--- config.mk ---
export PLATFORM = asap7
export DESIGN_NAME = fifo_sync_flags_flat
export DESIGN_NICKNAME = d
export VERILOG_FILES = /design/src/rtl/fifo_sync_flags_if.sv /design/src/rtl/fifo_sync_flags.sv /design/src/flat_wrapper.sv
export SDC_FILE = /design/constraint.sdc
export NUM_CORES = 1
export LEC_CHECK = 0
export BUFFER_PORTS_ARGS = -buffer_cell BUFx2_ASAP7_75t_R
export CORE_MARGIN = 0.5
export CORE_UTILIZATION = 40
export CORNER = TC
export CTS_CLUSTER_SIZE = 28
export DETAILED_ROUTE_END_ITERATION = 12
export GPL_ROUTABILITY_DRIVEN = 0
export GPL_TIMING_DRIVEN = 0
export PLACE_DENSITY_LB_ADDON = 0.15
export SETUP_SLACK_MARGIN = 20.0
export SYNTH_ARGS = -nofsm -noshare
export SYNTH_HDL_FRONTEND = slang
export SYNTH_SLANG_ARGS = --single-unit
--- constraint.sdc ---
# times in ps, capacitances in fF
create_clock -name clk -period 710 [get_ports clk]
set_input_delay 0 -clock clk [delete_from_list [all_inputs] [get_ports clk]]
set_output_delay 0 -clock clk [all_outputs]
set_load 10 [all_outputs]
--- src/rtl/fifo_sync_flags_if.sv ---
// Handshake bundle for fifo_sync_flags: the master side is the producer/consumer logic,
// the slave side is the FIFO itself.
interface fifo_sync_flags_if #(
  parameter int MEMORY_WIDTH = 8,
  parameter int MEMORY_DEPTH = 8
);
  localparam int CNT_W = $clog2(MEMORY_DEPTH) + 1;

  logic                    wrEn;
  logic [MEMORY_WIDTH-1:0] inData;
  logic                    rdEn;
  logic                    clrErr;
  logic [MEMORY_WIDTH-1:0] outData;
  logic                    outValid;
  logic                    full;
  logic                    empty;
  logic                    almostFull;
  logic                    almostEmpty;
  logic [CNT_W-1:0]        count;
  logic                    overflow;
  logic                    underflow;

  modport master (
    output wrEn, inData, rdEn, clrErr,
    input  outData, outValid, full, empty, almostFull, almostEmpty,
           count, overflow, underflow
  );

  modport slave (
    input  wrEn, inData, rdEn, clrErr,
    output outData, outValid, full, empty, almostFull, almostEmpty,
           count, overflow, underflow
  );
endinterface

--- src/rtl/fifo_sync_flags.sv ---
// Single-clock FIFO with fill count, almost-full/empty thresholds and sticky error flags.
// Define FIFO_FWFT_EN for first-word-fall-through reads; default is a registered read.
module fifo_sync_flags #(
  parameter int MEMORY_WIDTH     = 8,
  parameter int MEMORY_DEPTH     = 8,
  parameter int ALMOST_FULL_LVL  = MEMORY_DEPTH - 2,
  parameter int ALMOST_EMPTY_LVL = 2
) (
  input logic             clk,
  input logic             rst,
  fifo_sync_flags_if.slave bus
);
  localparam int PTR_W = $clog2(MEMORY_DEPTH);
  localparam int CNT_W = PTR_W + 1;

  logic [MEMORY_WIDTH-1:0] mem [MEMORY_DEPTH];
  logic [PTR_W-1:0]        wr_ptr;
  logic [PTR_W-1:0]        rd_ptr;
  logic [CNT_W-1:0]        count_q;
  logic                    overflow_q;
  logic                    underflow_q;
  logic                    full_w;
  logic                    empty_w;
  logic                    rd_accept;
  logic                    wr_accept;
  logic                    ovf_event;
  logic                    udf_event;

  assign full_w  = (count_q == CNT_W'(MEMORY_DEPTH));
  assign empty_w = (count_q == '0);

  // A write into a full FIFO still goes through when a read frees a slot in the same cycle.
  always_comb begin
    rd_accept = bus.rdEn & ~empty_w;
    wr_accept = bus.wrEn & (~full_w | rd_accept);
    ovf_event = bus.wrEn & full_w & ~rd_accept;
    udf_event = bus.rdEn & empty_w;
  end

  always_ff @(posedge clk) begin
    if (rst && wr_accept) begin
      mem[wr_ptr] <= bus.inData;
    end
  end

  always_ff @(posedge clk) begin
    if (!rst) begin
      wr_ptr  <= '0;
      rd_ptr  <= '0;
      count_q <= '0;
    end else begin
      if (wr_accept) begin
        wr_ptr <= wr_ptr + PTR_W'(1);
      end
      if (rd_accept) begin
        rd_ptr <= rd_ptr + PTR_W'(1);
      end
      case ({wr_accept, rd_accept})
        2'b10:   count_q <= count_q + CNT_W'(1);
        2'b01:   count_q <= count_q - CNT_W'(1);
        default: count_q <= count_q;
      endcase
    end
  end

  // Set beats clear when an error coincides with clrErr.
  always_ff @(posedge clk) begin
    if (!rst) begin
      overflow_q  <= 1'b0;
      underflow_q <= 1'b0;
    end else begin
      if (ovf_event) begin
        overflow_q <= 1'b1;
      end else if (bus.clrErr) begin
        overflow_q <= 1'b0;
      end
      if (udf_event) begin
        underflow_q <= 1'b1;
      end else if (bus.clrErr) begin
        underflow_q <= 1'b0;
      end
    end
  end

`ifdef FIFO_FWFT_EN
  assign bus.outData  = mem[rd_ptr];
  assign bus.outValid = ~empty_w;
`else
  logic [MEMORY_WIDTH-1:0] out_data_q;
  logic                    out_valid_q;

  always_ff @(posedge clk) begin
    if (!rst) begin
      out_data_q  <= '0;
      out_valid_q <= 1'b0;
    end else begin
      out_valid_q <= rd_accept;
      if (rd_accept) begin
        out_data_q <= mem[rd_ptr];
      end
    end
  end

  assign bus.outData  = out_data_q;
  assign bus.outValid = out_valid_q;
`endif

  assign bus.full        = full_w;
  assign bus.empty       = empty_w;
  assign bus.almostFull  = (count_q >= CNT_W'(ALMOST_FULL_LVL));
  assign bus.almostEmpty = (count_q <= CNT_W'(ALMOST_EMPTY_LVL));
  assign bus.count       = count_q;
  assign bus.overflow    = overflow_q;
  assign bus.underflow   = underflow_q;
endmodule

--- src/flat_wrapper.sv ---
// flat-port wrapper written by rule: the top's interface ports become plain ports
module fifo_sync_flags_flat 
#(
  parameter int MEMORY_WIDTH     = 8,
  parameter int MEMORY_DEPTH     = 8,
  parameter int ALMOST_FULL_LVL  = MEMORY_DEPTH - 2,
  parameter int ALMOST_EMPTY_LVL = 2
)
  (clk, rst, bus_wrEn, bus_inData, bus_rdEn, bus_clrErr, bus_outData, bus_outValid, bus_full, bus_empty, bus_almostFull, bus_almostEmpty, bus_count, bus_overflow, bus_underflow);
  fifo_sync_flags_if #(.MEMORY_WIDTH(MEMORY_WIDTH), .MEMORY_DEPTH(MEMORY_DEPTH)) bus_i ();
  input logic clk;
  input logic rst;
  input wire logic [$bits(bus_i.wrEn)-1:0] bus_wrEn;
  input wire logic [$bits(bus_i.inData)-1:0] bus_inData;
  input wire logic [$bits(bus_i.rdEn)-1:0] bus_rdEn;
  input wire logic [$bits(bus_i.clrErr)-1:0] bus_clrErr;
  output wire logic [$bits(bus_i.outData)-1:0] bus_outData;
  output wire logic [$bits(bus_i.outValid)-1:0] bus_outValid;
  output wire logic [$bits(bus_i.full)-1:0] bus_full;
  output wire logic [$bits(bus_i.empty)-1:0] bus_empty;
  output wire logic [$bits(bus_i.almostFull)-1:0] bus_almostFull;
  output wire logic [$bits(bus_i.almostEmpty)-1:0] bus_almostEmpty;
  output wire logic [$bits(bus_i.count)-1:0] bus_count;
  output wire logic [$bits(bus_i.overflow)-1:0] bus_overflow;
  output wire logic [$bits(bus_i.underflow)-1:0] bus_underflow;
  assign bus_i.wrEn = bus_wrEn;
  assign bus_i.inData = bus_inData;
  assign bus_i.rdEn = bus_rdEn;
  assign bus_i.clrErr = bus_clrErr;
  assign bus_outData = bus_i.outData;
  assign bus_outValid = bus_i.outValid;
  assign bus_full = bus_i.full;
  assign bus_empty = bus_i.empty;
  assign bus_almostFull = bus_i.almostFull;
  assign bus_almostEmpty = bus_i.almostEmpty;
  assign bus_count = bus_i.count;
  assign bus_overflow = bus_i.overflow;
  assign bus_underflow = bus_i.underflow;
  fifo_sync_flags #(.MEMORY_WIDTH(MEMORY_WIDTH), .MEMORY_DEPTH(MEMORY_DEPTH), .ALMOST_FULL_LVL(ALMOST_FULL_LVL), .ALMOST_EMPTY_LVL(ALMOST_EMPTY_LVL)) u_core (.clk(clk), .rst(rst), .bus(bus_i));
endmodule
Yosys cells after proc, flatten, opt, wreduce, memory -nomap -nowiden:

Memories as Yosys holds them, arrays and structs flattened. A register that Yosys moved wholly into a read port is not among the register bits.
Index checks and enable logic that the tools add are counted.

* memories kept: 1
* memory bits (read-only): 0
* latch bits: 0
* input bits: 13
* memory bits (writable): 64
* flip-flop bits (word level): 13
* output and inout port bits: 19
* logic and storage cells: 37

* multiplexer cells: 6
* multipliers: 0
* add/subtract/negate cells: 4
* divide/modulo/power cells: 0
* order comparisons: 2
* reduce and logical (&&, ||, !) cells: 6
* equality and inequality tests: 3
* shift-type cells: 0
* bitwise gates (word level): 9

Memories
* u_core.mem: words 8, bits a word 8, rd ports 1, clocked after memory_dff 1, write ports 1, RTL line fifo_sync_flags.sv:16 `logic [MEMORY_WIDTH-1:0] mem [MEMORY_DEPTH];`

Operator list (count)
* $pmux W4 S2: 1
* $add A3 B1 Y3 const B: 2
* $reduce_bool A2 Y1: 3
* $and A1 B1 Y1: 5
* $mux W1: 5
* $add A4 B1 Y4 const B: 1
* $eq A4 B4 Y1 const B: 1
* $ge A4 B3 Y1 const B: 1
* $le A4 B2 Y1 const B: 1
* $logic_not A4 Y1: 1
* $sub A4 B1 Y4 const B: 1
* $not A1 Y1: 3
* $eq A2 B1 Y1 const B: 1
* $eq A2 B2 Y1 const B: 1
* $logic_and A1 B1 Y1: 1
* $logic_not A1 Y1: 1
* $or A1 B1 Y1: 1

Longest topological paths before layout:

Gate-level depths: netlist of run 1.

* depth after elaboration: 8
* gate-level depth with buffers: 8
* mapped depth without buffers: 6

Worst setup path before layout of run 1:

OpenSTA, ideal clock, no wires.

* path type: reg-to-reg
* start: register u_core.count_q[3], in the netlist u_core.bus.count[3]
* end: register u_core.count_q[2], in the netlist u_core.bus.count[2]
* arrival time: 272.6 ps
* period minus slack after synthesis: 278.5 ps
* cell stages (with the launch flop): 8
* library setup time: 5.9 ps
* data required time: 704.1 ps
* slack: 431.5 ps
* buffers on the path: 1
* cell sequence: DFFHQNx1 INVx2 OA211x2 BUFx6f FAx1 NOR2x1 AO22x1 AO21x1

* cells in the longest elaborated chain, start to end: 7
* elaborated cells between the ends (all ways): 11
* classes of those cells: eq/ne: 3; mux: 1; bitwise: 5; reduce/logical: 2

RTL lines
* from (decl): RTL line fifo_sync_flags.sv:19 `logic [CNT_W-1:0] count_q;`
* from (signal assigned): RTL line fifo_sync_flags.sv:59 `2'b10: count_q <= count_q + CNT_W'(1);`
* from (signal assigned): RTL line fifo_sync_flags.sv:60 `2'b01: count_q <= count_q - CNT_W'(1);`
* from (signal assigned): RTL line fifo_sync_flags.sv:61 `default: count_q <= count_q;`
* $logic_not A4 Y1: RTL line fifo_sync_flags.sv:30 `assign empty_w = (count_q == '0);`
* $not A1 Y1: RTL line fifo_sync_flags.sv:34 `rd_accept = bus.rdEn & ~empty_w;`
* $and A1 B1 Y1: RTL line fifo_sync_flags.sv:34
* $or A1 B1 Y1: RTL line fifo_sync_flags.sv:35 `wr_accept = bus.wrEn & (~full_w | rd_accept);`
* $and A1 B1 Y1: RTL line fifo_sync_flags.sv:35
* $eq A2 B1 Y1 / $eq A2 B2 Y1 (equally long branches): RTL line fifo_sync_flags.sv:58 `case ({wr_accept, rd_accept})`
* $pmux W4 S2 / $reduce_bool A2 Y1 (equally long branches)

Parallel ways exist; a longest one is shown, timed or not.
A chain may end at the register's enable or synchronous reset.

Worst setup path after layout of run 1:

* start: register u_core.count_q[0], in the netlist u_core.bus.count[0]
* end: register u_core.count_q[2], in the netlist u_core.bus.count[2]

Same word-level chain as after synthesis.

==> out/qor.csv, run 1 <==
stage;metric;value;unit
worst_setup_path;cp.arrival;346;ps
synth;synth_area_leader_cell;DFFHQNx1;
floorplanning;die_h;13.3;um
routing;wirelength;1390;um
worst_setup_path;reg2reg_to;u_core.bus.count[2];
clock_network;hold_buffers;31;
floorplanning;die-area;176;um2
worst_setup_path;cp-end-kind;flip-flop;
timing;clock.fmax;3.53;GHz
routing;vias;4403;
final_layout;diodes;0;
timing;skew;4.22;ps
synth;async_flop_share;0;%
timing;max_slew.worst_pin.slew;84.5;ps
clock_network;cts_max_level;3;
floorplanning;die_w;13.3;um
routing;antenna_left;0;
power;peakVddDrop;0.00168;V
synth;synth_area_leaders;DFFHQNx1 41%, AND3x1 9.2%, AO21x1 7.3%, OA211x2 7.2%, INVx1 5.5%;
power;p_leak;64.2;nW
floorplanning;top_level_ports;32;
hold_path;hold_path_end;u_core.mem[0][5];
routing;vias_per_cell;6.75;
timing;fin_crit_sh;39.9;%
timing;period_needed;283;ps
global_routing;grt_pass1_wl;2160;um
clock_network;cts_resized;0;
timing;worst_slack;427;ps
routing;drc;0;
timing;slew_headroom;73.6;%
worst_setup_path;crit_slowest_cell;DFFHQNx1;
routing;first_iter_violations;115;
synth;synthCells;486;
clock_network;clockBufferDepth;2;
floorplanning;coreArea;148;um2
clock_network;path_clk_slew;25;ps
global_routing;grt_max_degree;13;
timing;slew_violations;0;
synth;synth-main-ff-cell;DFFHQNx1;
global_routing;grt-ovfl-total;0;
synth;synth_nets;500;
synth;ys_seq_area_share;41.2;%
synth;synth_warnings;1;
synth;syn_avg_cell_area;0.124;um2
worst_setup_path;crit_fanout;8;
status;status;complete, no violations;
final_layout;layout_commonest_cell;DFFHQNx1;
final_layout;area_growth;14.4;%
synth;synth-seq-cells;85;
flow_run;maxCapViolCount;0;
final_layout;drive_above_1_share;35.2;%
clock_network;clock_latency;65;ps
synth;syn_area;60.1;um2
placement;numPortBuffers;29;
floorplanning;row_count;45;
timing;setup_tns;0;ps
worst_setup_path;reg2reg_from;u_core.bus.count[0];
worst_setup_path;worstSetupStartpointType;flip-flop;
clock_network;numCtsBuffers;9;
final_layout;fillers;807;
clock_network;root_buffer;BUFx4;
synth;yosysTopAreaCellShare;41.2;%
final_layout;fin_util;46.4;%
placement;place_ws;429;ps
synth;synth_cell_types;32;
clock_network;cts_tree;done;
timing;hold_ws;3.03;ps
timing;setup-violations-final;0;
clock_network;cts.sinks;85;
worst_setup_path;rr_worst_depth;7;
final_layout;final_nets;572;
routing;wire_per_inst;2.13;um
timing;rsz0062_at_grt;no;
hold_path;min_from;bus_inData[5];
routing;dr.pass1.iters;4;
clock_network;cts_setup_buffers;0;
hold_path;hp-class;in2reg;
timing;hold_violations;0;
power;finalPower;0.000510;W
global_routing;grt_pass1_vias;4023;
global_routing;grt_usage;10.1;%
worst_setup_path;crit_type;reg2reg;
power;power.density;7410;nW/um2
final_layout;layout_common_cells;85 x DFFHQNx1, 76 x INVx1, 71 x BUFx2;
worst_setup_path;crit_required;773;ps
worst_setup_path;slowest_delay;80;ps
floorplanning;initial_core_util;40.6;%
worst_setup_path;regToRegSetupSlack;427;ps
worst_setup_path;path_cells;NAND3x2, OA211x2, BUFx6f, FAx1, NOR2x1, AO22x1, AO21x1;
hold_path;holdPathStages;4;
placement;hpwl;931;um
## synthesized netlist by cell type (2+ instances only)
cell type	instances
AO32x1	8
NAND2x2	4
OA211x2	37
NOR2x1	14
AND2x2	13
NAND2x1	37
OR4x1	2
AND4x1	2
BUFx6f	11
AOI21x1	2
AO21x1	50
OR3x1	16
AND3x1	63
BUFx2	9
AOI211x1	3
INVx1	76
OA21x2	8
DFFHQNx1	85
AO21x2	19
BUFx3	13
INVx2	3
## worst max path at each step
stage	from	end	slack, ps
floorplan	u_core.bus.count[3]	u_core.bus.count[2]	431
CTS	u_core.bus.count[0]	u_core.bus.count[2]	426
global route	u_core.bus.count[0]	u_core.bus.count[2]	415
global placement	u_core.bus.count[2]	u_core.bus.count[2]	432
detailed placement	u_core.bus.count[2]	u_core.bus.count[2]	429
finish	u_core.bus.count[0]	u_core.bus.count[2]	427
## registers in the layout, indices dropped and copies added (netlist names)
signal                count
u_core.bus.count          4
u_core.bus.overflow       1
u_core.bus.outValid       1
u_core.bus.underflow      1
u_core.wr_ptr             3
u_core.mem               64
u_core.rd_ptr             3
u_core.bus.outData        8
## critical path: cells and delay by family, from the launching register on
kind | cells | cell delay [ps]
buffers and inverters | 1 | 21
AOI/OAI and AO/OA | 3 | 91
DFF | 1 | 80
and+or+nand+nor | 2 | 51
adders and majority gates | 1 | 35
## per-layer routing
metal / wire length (um) / vias up / track usage, %
M1: - / 1768 / -
M2: 587 / 2390 / 24.9
M3: 678 / 220 / 19.6
M4: 98 / 25 / 1.87
M5: 25 / 0 / 3.01
M6: 0 / 0 / 0
M7: 0 / - / 0
## final cells by class
cell class / count / area [um2] / share of cell area, %
multi-input cells: 289 / 28.4 / 41.4
flip-flops and latches: 85 / 24.8 / 36.0
repair buffers: 61 / 4.45 / 6.47
inverters: 79 / 3.50 / 5.09
plain buffers: 33 / 3.40 / 4.94
well taps: 90 / 2.62 / 3.82
clock buffers: 15 / 1.57 / 2.29
## through the flow
stage	instances	area, um2
detailed placement	605	64.9
global placement	605	64.9
finish	652	68.8
floorplan	486	60.1
global route	652	68.8
CTS	651	68.7
## power breakdown
group	internal, W	total (W)	switching [W]
logic	0.0000974	0.000225	0.000128
clock network	0.0000370	0.0000843	0.0000472
registers	0.000183	0.000200	0.0000170
total	0.000318	0.000510	0.000192
## kinds of logic after synthesis
family,synth area share [%]
DFF,41.2
and+or+nand+nor,23.8
adders and majority gates,0.339
xor gates and xnor gates,0.558
AOI/OAI and AO/OA,22.6
buffers and inverters,11.5
No activity file was read; power rests on OpenSTA's default activity.
==> inputs of run 2 (changes only) <==
==> constraint.sdc (replaced) <==
# times in ps, capacitances in fF
create_clock -name clk -period 230 [get_ports clk]
set_input_delay 0 -clock clk [delete_from_list [all_inputs] [get_ports clk]]
set_output_delay 0 -clock clk [all_outputs]
set_load 10 [all_outputs]
==> run 2 against run 1 <==
Net effect: the run now ends with setup timing unresolved; fmax grew 12%; sequential share of layout area shrank 3.2 points; non-clock buffer count rose by 32; first-iteration DRC count down 28%; hold slack got worse by 0.94 ps; cell area increased by 10%; total power rose to 3.5 times the previous value; die area unchanged; sequential cell count is the same; critical path type unchanged; largest power group unchanged.
==> out/qor.csv, run 2 (synthesis results as in run 1) <==
stage;metric;value;unit
power;seqPwrFrac;34.5;%
final_layout;final_nets;605;
worst_setup_path;reg2reg_from;u_core.bus.count[0];
worst_setup_path;crit_required;285;ps
power;switchingPower;0.000647;W
worst_setup_path;crit_type;reg2reg;
final_layout;area_growth;26.0;%
clock_network;cts_max_level;3;
power;power.density;23600;nW/um2
worst_setup_path;cp.arrival;309;ps
routing;drc;0;
worst_setup_path;slowest_delay;75;ps
global_routing;grt_pass1_vias;4130;
timing;skew;3.06;ps
timing;rsz0062_at_grt;yes;
final_layout;layout_common_cells;80 x DFFHQNx1, 73 x INVx1, 63 x AND3x1, 63 x BUFx2, 50 x AO21x1;
clock_network;clockBufferDepth;2;
routing;antenna_left;0;
floorplanning;die_h;13.3;um
worst_setup_path;reg2reg_to;u_core.bus.count[2];
worst_setup_path;crit_slowest_cell;DFFHQNx2;
routing;first_iter_violations;83;
worst_setup_path;crit_fanout;5;
final_layout;seq_area;24.9;um2
power;clkPwrFrac;13.8;%
clock_network;cts.sinks;85;
power;netSwitchingFraction;36.2;%
status;status;finished, violations left;
final_layout;diodes;0;
timing;fin_crit_sh;110;%
worst_setup_path;worstSetupStartpointType;flip-flop;
global_routing;grt_usage;10.6;%
final_layout;largest_register_ffs;64;
clock_network;clock_latency;64;ps
floorplanning;die-area;176;um2
worst_setup_path;crit_start;u_core.bus.count[0];
final_layout;multiInputGateArea;29.0;um2
power;combPwrFrac;51.7;%
final_layout;regMostFlops;u_core.mem;
global_routing;grt-ovfl-total;0;
clock_network;path_clk_slew;24;ps
routing;wire_per_inst;2.19;um
floorplanning;row_count;45;
timing;setup-violations-final;85;
worst_setup_path;path_cells;NAND3x2, OA211x2, BUFx6f, FAx1, BUFx3, AO22x1, AO21x1;
worst_setup_path;endpoint;u_core.bus.count[2];
floorplanning;coreArea;148;um2
floorplanning;top_level_ports;32;
timing;hold_violations;0;
final_layout;drive_above_1_share;41.3;%
timing;worst_slack;-23.7;ps
final_layout;design_area;75.8;um2
worst_setup_path;rr_worst_depth;7;
final_layout;layout_commonest_cell;DFFHQNx1;
clock_network;cts_tree;done;
worst_setup_path;regToRegSetupSlack;-24;ps
placement;hpwl;929;um
power;p_leak;78.8;nW
placement;numPortBuffers;29;
worst_setup_path;cp-end-kind;flip-flop;
routing;vias_per_cell;6.82;
hold_path;hp-class;in2reg;
global_routing;grt_max_degree;13;
global_routing;grt_pass1_wl;2250;um
power;p_int;0.00114;W
routing;vias;4672;
placement;place_ws;-46.7;ps
power;peakVddDrop;0.00480;V
routing;dr.pass1.iters;4;
placement;place_area;65.7;um2
timing;max_slew.worst_pin.slew;72.6;ps
timing;slew_headroom;77.3;%
timing;period_needed;254;ps
timing;hold_ws;2.09;ps
status;violations;setup timing;
routing;wirelength;1500;um
timing;clock.fmax;3.94;GHz
floorplanning;die_w;13.3;um
clock_network;root_buffer;BUFx4;
final_layout;fillers;816;
flow_run;maxCapViolCount;0;
floorplanning;initial_core_util;40.6;%
clock_network;numCtsBuffers;9;
timing;slew_violations;0;
[run 2: cell count changes in the layout (fill, tap and decap cells not counted), sizes merged]
cell | previous run | this run
BUF | 109 | 140
INV | 79 | 80
NOR2 | 15 | 16
[run 2: power groups by stage]
stage          clock network (W)  logic [W]  registers [W]
2_1_floorplan                  0   0.000589       0.000633
3_3_place_gp                   0   0.000690       0.000639
3_5_place_dp                   0   0.000692       0.000639
4_1_cts                 0.000248   0.000901       0.000618
5_1_grt                 0.000264   0.000953       0.000622
6_report                0.000246   0.000925       0.000617
[run 2: final cells by class]
cell class | count | share of cell area (%)
plain buffers | 33 | 6.45
clock buffers | 14 | 1.81
clock inverters | 1 | 0.0962
inverters | 79 | 4.81
multi-input cells | 290 | 38.3
flip-flops and latches | 85 | 32.8
well taps | 90 | 3.46
repair buffers | 93 | 12.3
[run 2: worst min-delay path by stage]
stage,from,end,slack (ps),depth (start not counted)
finish,bus_wrEn,u_core.wr_ptr[0],2,5
global route,bus_wrEn,u_core.wr_ptr[0],0.3,5
global placement,bus_clrErr,u_core.bus.underflow,36,3
floorplan,bus_inData[0],u_core.mem[0][0],7,1
detailed placement,bus_clrErr,u_core.bus.overflow,37,3
CTS,bus_wrEn,u_core.wr_ptr[0],0.7,5
[run 2: metal layers]
layer	track usage [%]	vias up	wire, um
M2	25.8	2532	620
M3	20.5	269	710
M4	2.77	37	138
M5	2.85	0	29
M1	-	1834	-
M6	0	0	0
M7	0	-	0
[run 2: timing repair]
item,CTS,global route
setup buffers,19,5
cloned,9,0
hold buffers,32,0
pin swaps,41,8
hold endpoints to repair,77,0
resized for setup,82,7
endpoints found under the setup margin,88,90
[run 2: worst max-delay path, delay by kind of cell, from the launching register on]
| kind | cells | cell delay [ps] |
|---|---|---|
| compound gates | 3 | 76 |
| flops | 1 | 75 |
| buf+inv | 2 | 47 |
| fa+ha+maj | 1 | 28 |
| simple gates | 1 | 17 |
[run 2: metrics by stage]
step,std cells,TNS [ps],power [W],util (%)
finish,685,-1323,0.00179,51.1
floorplan,486,-369,0.00122,-
detailed placement,605,-1570,0.00133,44.3
global route,685,-1814,0.00184,51.1
global placement,605,-1538,0.00133,44.3
CTS,680,-1383,0.00177,50.7
==> inputs of run 3 (changes only) <==
==> constraint.sdc (replaced) <==
# times in ps, capacitances in fF
create_clock -name clk -period 230 [get_ports clk]
set_input_delay 46 -clock clk [delete_from_list [all_inputs] [get_ports clk]]
set_output_delay 46 -clock clk [all_outputs]
set_load 10 [all_outputs]
==> run 3 against run 2 <==
Net effect: the run still ends with setup timing unresolved; die area did not move; global-route usage fell by 0.99 points; largest cell class unchanged; largest power group unchanged; fmax down 6.3%.
==> out/qor.csv, run 3 (synthesis results as in run 1) <==
stage;metric;value;unit
routing;dr.pass1.iters;4;
final_layout;fin_util;47.6;%
routing;wire_per_inst;2.13;um
hold_path;holdPathStages;3;
final_layout;regMostFlops;u_core.mem;
worst_setup_path;reg2reg_to;u_core.mem[4][5];
global_routing;grt_max_degree;13;
clock_network;clock_latency;65;ps
clock_network;clockBufferDepth;2;
timing;hold_violations;0;
status;violations;setup timing;
worst_setup_path;crit_slowest_cell;DFFHQNx2;
power;power.density;24300;nW/um2
worst_setup_path;crit_top_cell;BUFx6f;
final_layout;diodes;0;
placement;dp.cells;605;
timing;fin_crit_sh;118;%
floorplanning;coreArea;148;um2
worst_setup_path;regToRegSetupSlack;-41;ps
worst_setup_path;crit_fanout;10;
timing;slew_headroom;74.0;%
final_layout;largest_register_ffs;64;
clock_network;cts_max_level;3;
global_routing;grt_pass1_vias;3976;
power;combPwrFrac;47.5;%
clock_network;cts.sinks;85;
power;finalPower;0.00172;W
worst_setup_path;worstSetupStartpointType;flip-flop;
timing;clock.fmax;3.69;GHz
timing;period_needed;271;ps
power;seqPwrFrac;36.3;%
power;p_int;0.00109;W
clock_network;numCtsBuffers;9;
worst_setup_path;reg2reg_from;u_core.bus.count[1];
timing;skew;3.92;ps
global_routing;grt_pass1_wl;2080;um
final_layout;layout_common_cells;81 x DFFHQNx1, 66 x INVx1, 63 x AND3x1;
hold_path;hold_path_end;u_core.bus.overflow;
final_layout;area_growth;17.4;%
final_layout;fillers;809;
hold_path;min_from;bus_clrErr;
clock_network;path_clk_slew;25;ps
floorplanning;initial_core_util;40.6;%
worst_setup_path;cp-end-kind;flip-flop;
timing;slew_violations;0;
worst_setup_path;cp.arrival;325;ps
timing;rsz0062_at_grt;yes;
worst_setup_path;path_cells;NAND3x2, BUFx3, OA211x2, BUFx6f, BUFx6f, AND3x1, AO21x2;
power;switchingPower;0.000621;W
floorplanning;top_level_ports;32;
timing;setup-violations-final;89;
routing;antenna_left;0;
global_routing;grt-ovfl-total;0;
flow_run;maxCapViolCount;0;
final_layout;final_nets;555;
placement;numPortBuffers;29;
routing;vias;4414;
final_layout;layout_commonest_cell;DFFHQNx1;
routing;drc;0;
routing;wirelength;1350;um
final_layout;drive_above_1_share;36.2;%
floorplanning;die_w;13.3;um
clock_network;cts_tree;done;
worst_setup_path;rr_worst_depth;7;
routing;first_iter_violations;108;
worst_setup_path;crit_type;reg2reg;
timing;worst_slack;-40.8;ps
hold_path;hp-class;in2reg;
power;netSwitchingFraction;36.2;%
clock_network;hold_buffers;0;
worst_setup_path;slowest_delay;78;ps
final_layout;design_area;70.6;um2
power;peakVddDrop;0.00436;V
worst_setup_path;crit_required;284;ps
floorplanning;die_h;13.3;um
timing;hold_ws;11.6;ps
floorplanning;row_count;45;
routing;vias_per_cell;6.96;
clock_network;root_buffer;BUFx4;
global_routing;grt_usage;9.65;%
floorplanning;die-area;176;um2
power;clkPwrFrac;16.1;%
placement;place_area;65.4;um2
timing;max_slew.worst_pin.slew;83.1;ps
power;p_leak;71.6;nW
placement;hpwl;919;um
status;status;finished, violations left;
final_layout;final_cells;634;
[run 3: cell count changes in the layout (fill, tap and decap cells not counted), moves of 4 or more]
cell     delta
BUFx2      -42
NAND2x1     +4
NAND2x2     -4
BUFx12f     -9
INVx2       +9
INVx1       -7
[run 3: critical path: cells and delay by family, from the launching register on]
kind	cells	cell delay, ps
flops	1	78
buf+inv	3	74
simple gates	2	57
compound gates	2	45
[run 3: repair_timing]
| item | in CTS | in global routing |
|---|---|---|
| pin swaps | 15 | 7 |
| setup buffers | 9 | 3 |
| cloned | 2 | 1 |
| endpoints found under the hold margin | 0 | 0 |
| gates resized for setup | 60 | 23 |
| endpoints found under the setup margin | 100 | 101 |
[run 3: per-layer routing]
layer	global-route usage, %	wire length, um	up-vias
M7	0	0	-
M6	0	0	0
M5	2.85	27	0
M4	1.98	107	26
M3	18.5	640	229
M2	23.8	575	2425
M1	-	-	1734
[run 3: how the worst max path moves through the flow]
| stage | slack (ps) | to | from |
|---|---|---|---|
| 2_1_floorplan | -42 | u_core.bus.count[2] | u_core.bus.count[3] |
| 3_3_place_gp | -50 | u_core.bus.count[2] | u_core.bus.count[2] |
| 3_5_place_dp | -51 | u_core.bus.count[2] | u_core.bus.count[2] |
| 4_1_cts | -40 | bus_full | u_core.bus.count[2] |
| 5_1_grt | -49 | u_core.mem[2][1] | u_core.bus.count[2] |
| 6_report | -41 | u_core.mem[4][5] | u_core.bus.count[1] |
[run 3: stage by stage]
stage          worst slack, ps  TNS (ps)
6_report                 -40.8     -2619
5_1_grt                  -48.9     -3302
4_1_cts                  -39.9     -2503
3_5_place_dp             -50.8     -1642
3_3_place_gp             -50.1     -1657
2_1_floorplan            -41.5      -513
[run 3: area by class of cell]
type / count / area, um2 / area share (%)
Inverter: 79 / 3.70 / 5.25
Buffer: 33 / 3.81 / 5.39
Clock buffer: 14 / 1.68 / 2.38
Tap cell: 90 / 2.62 / 3.72
Multi-Input combinational cell: 290 / 28.8 / 40.8
Sequential cell: 85 / 24.8 / 35.2
Timing Repair Buffer: 43 / 5.16 / 7.31
[run 3: power groups by stage]
stage	Combinational, W	Sequential (W)	Clock (W)
after floorplan	0.000587	0.000633	0
after global placement	0.000690	0.000639	0
after detailed placement	0.000692	0.000639	0
after CTS	0.000790	0.000621	0.000279
after global routing	0.000846	0.000628	0.000291
final	0.000816	0.000624	0.000277
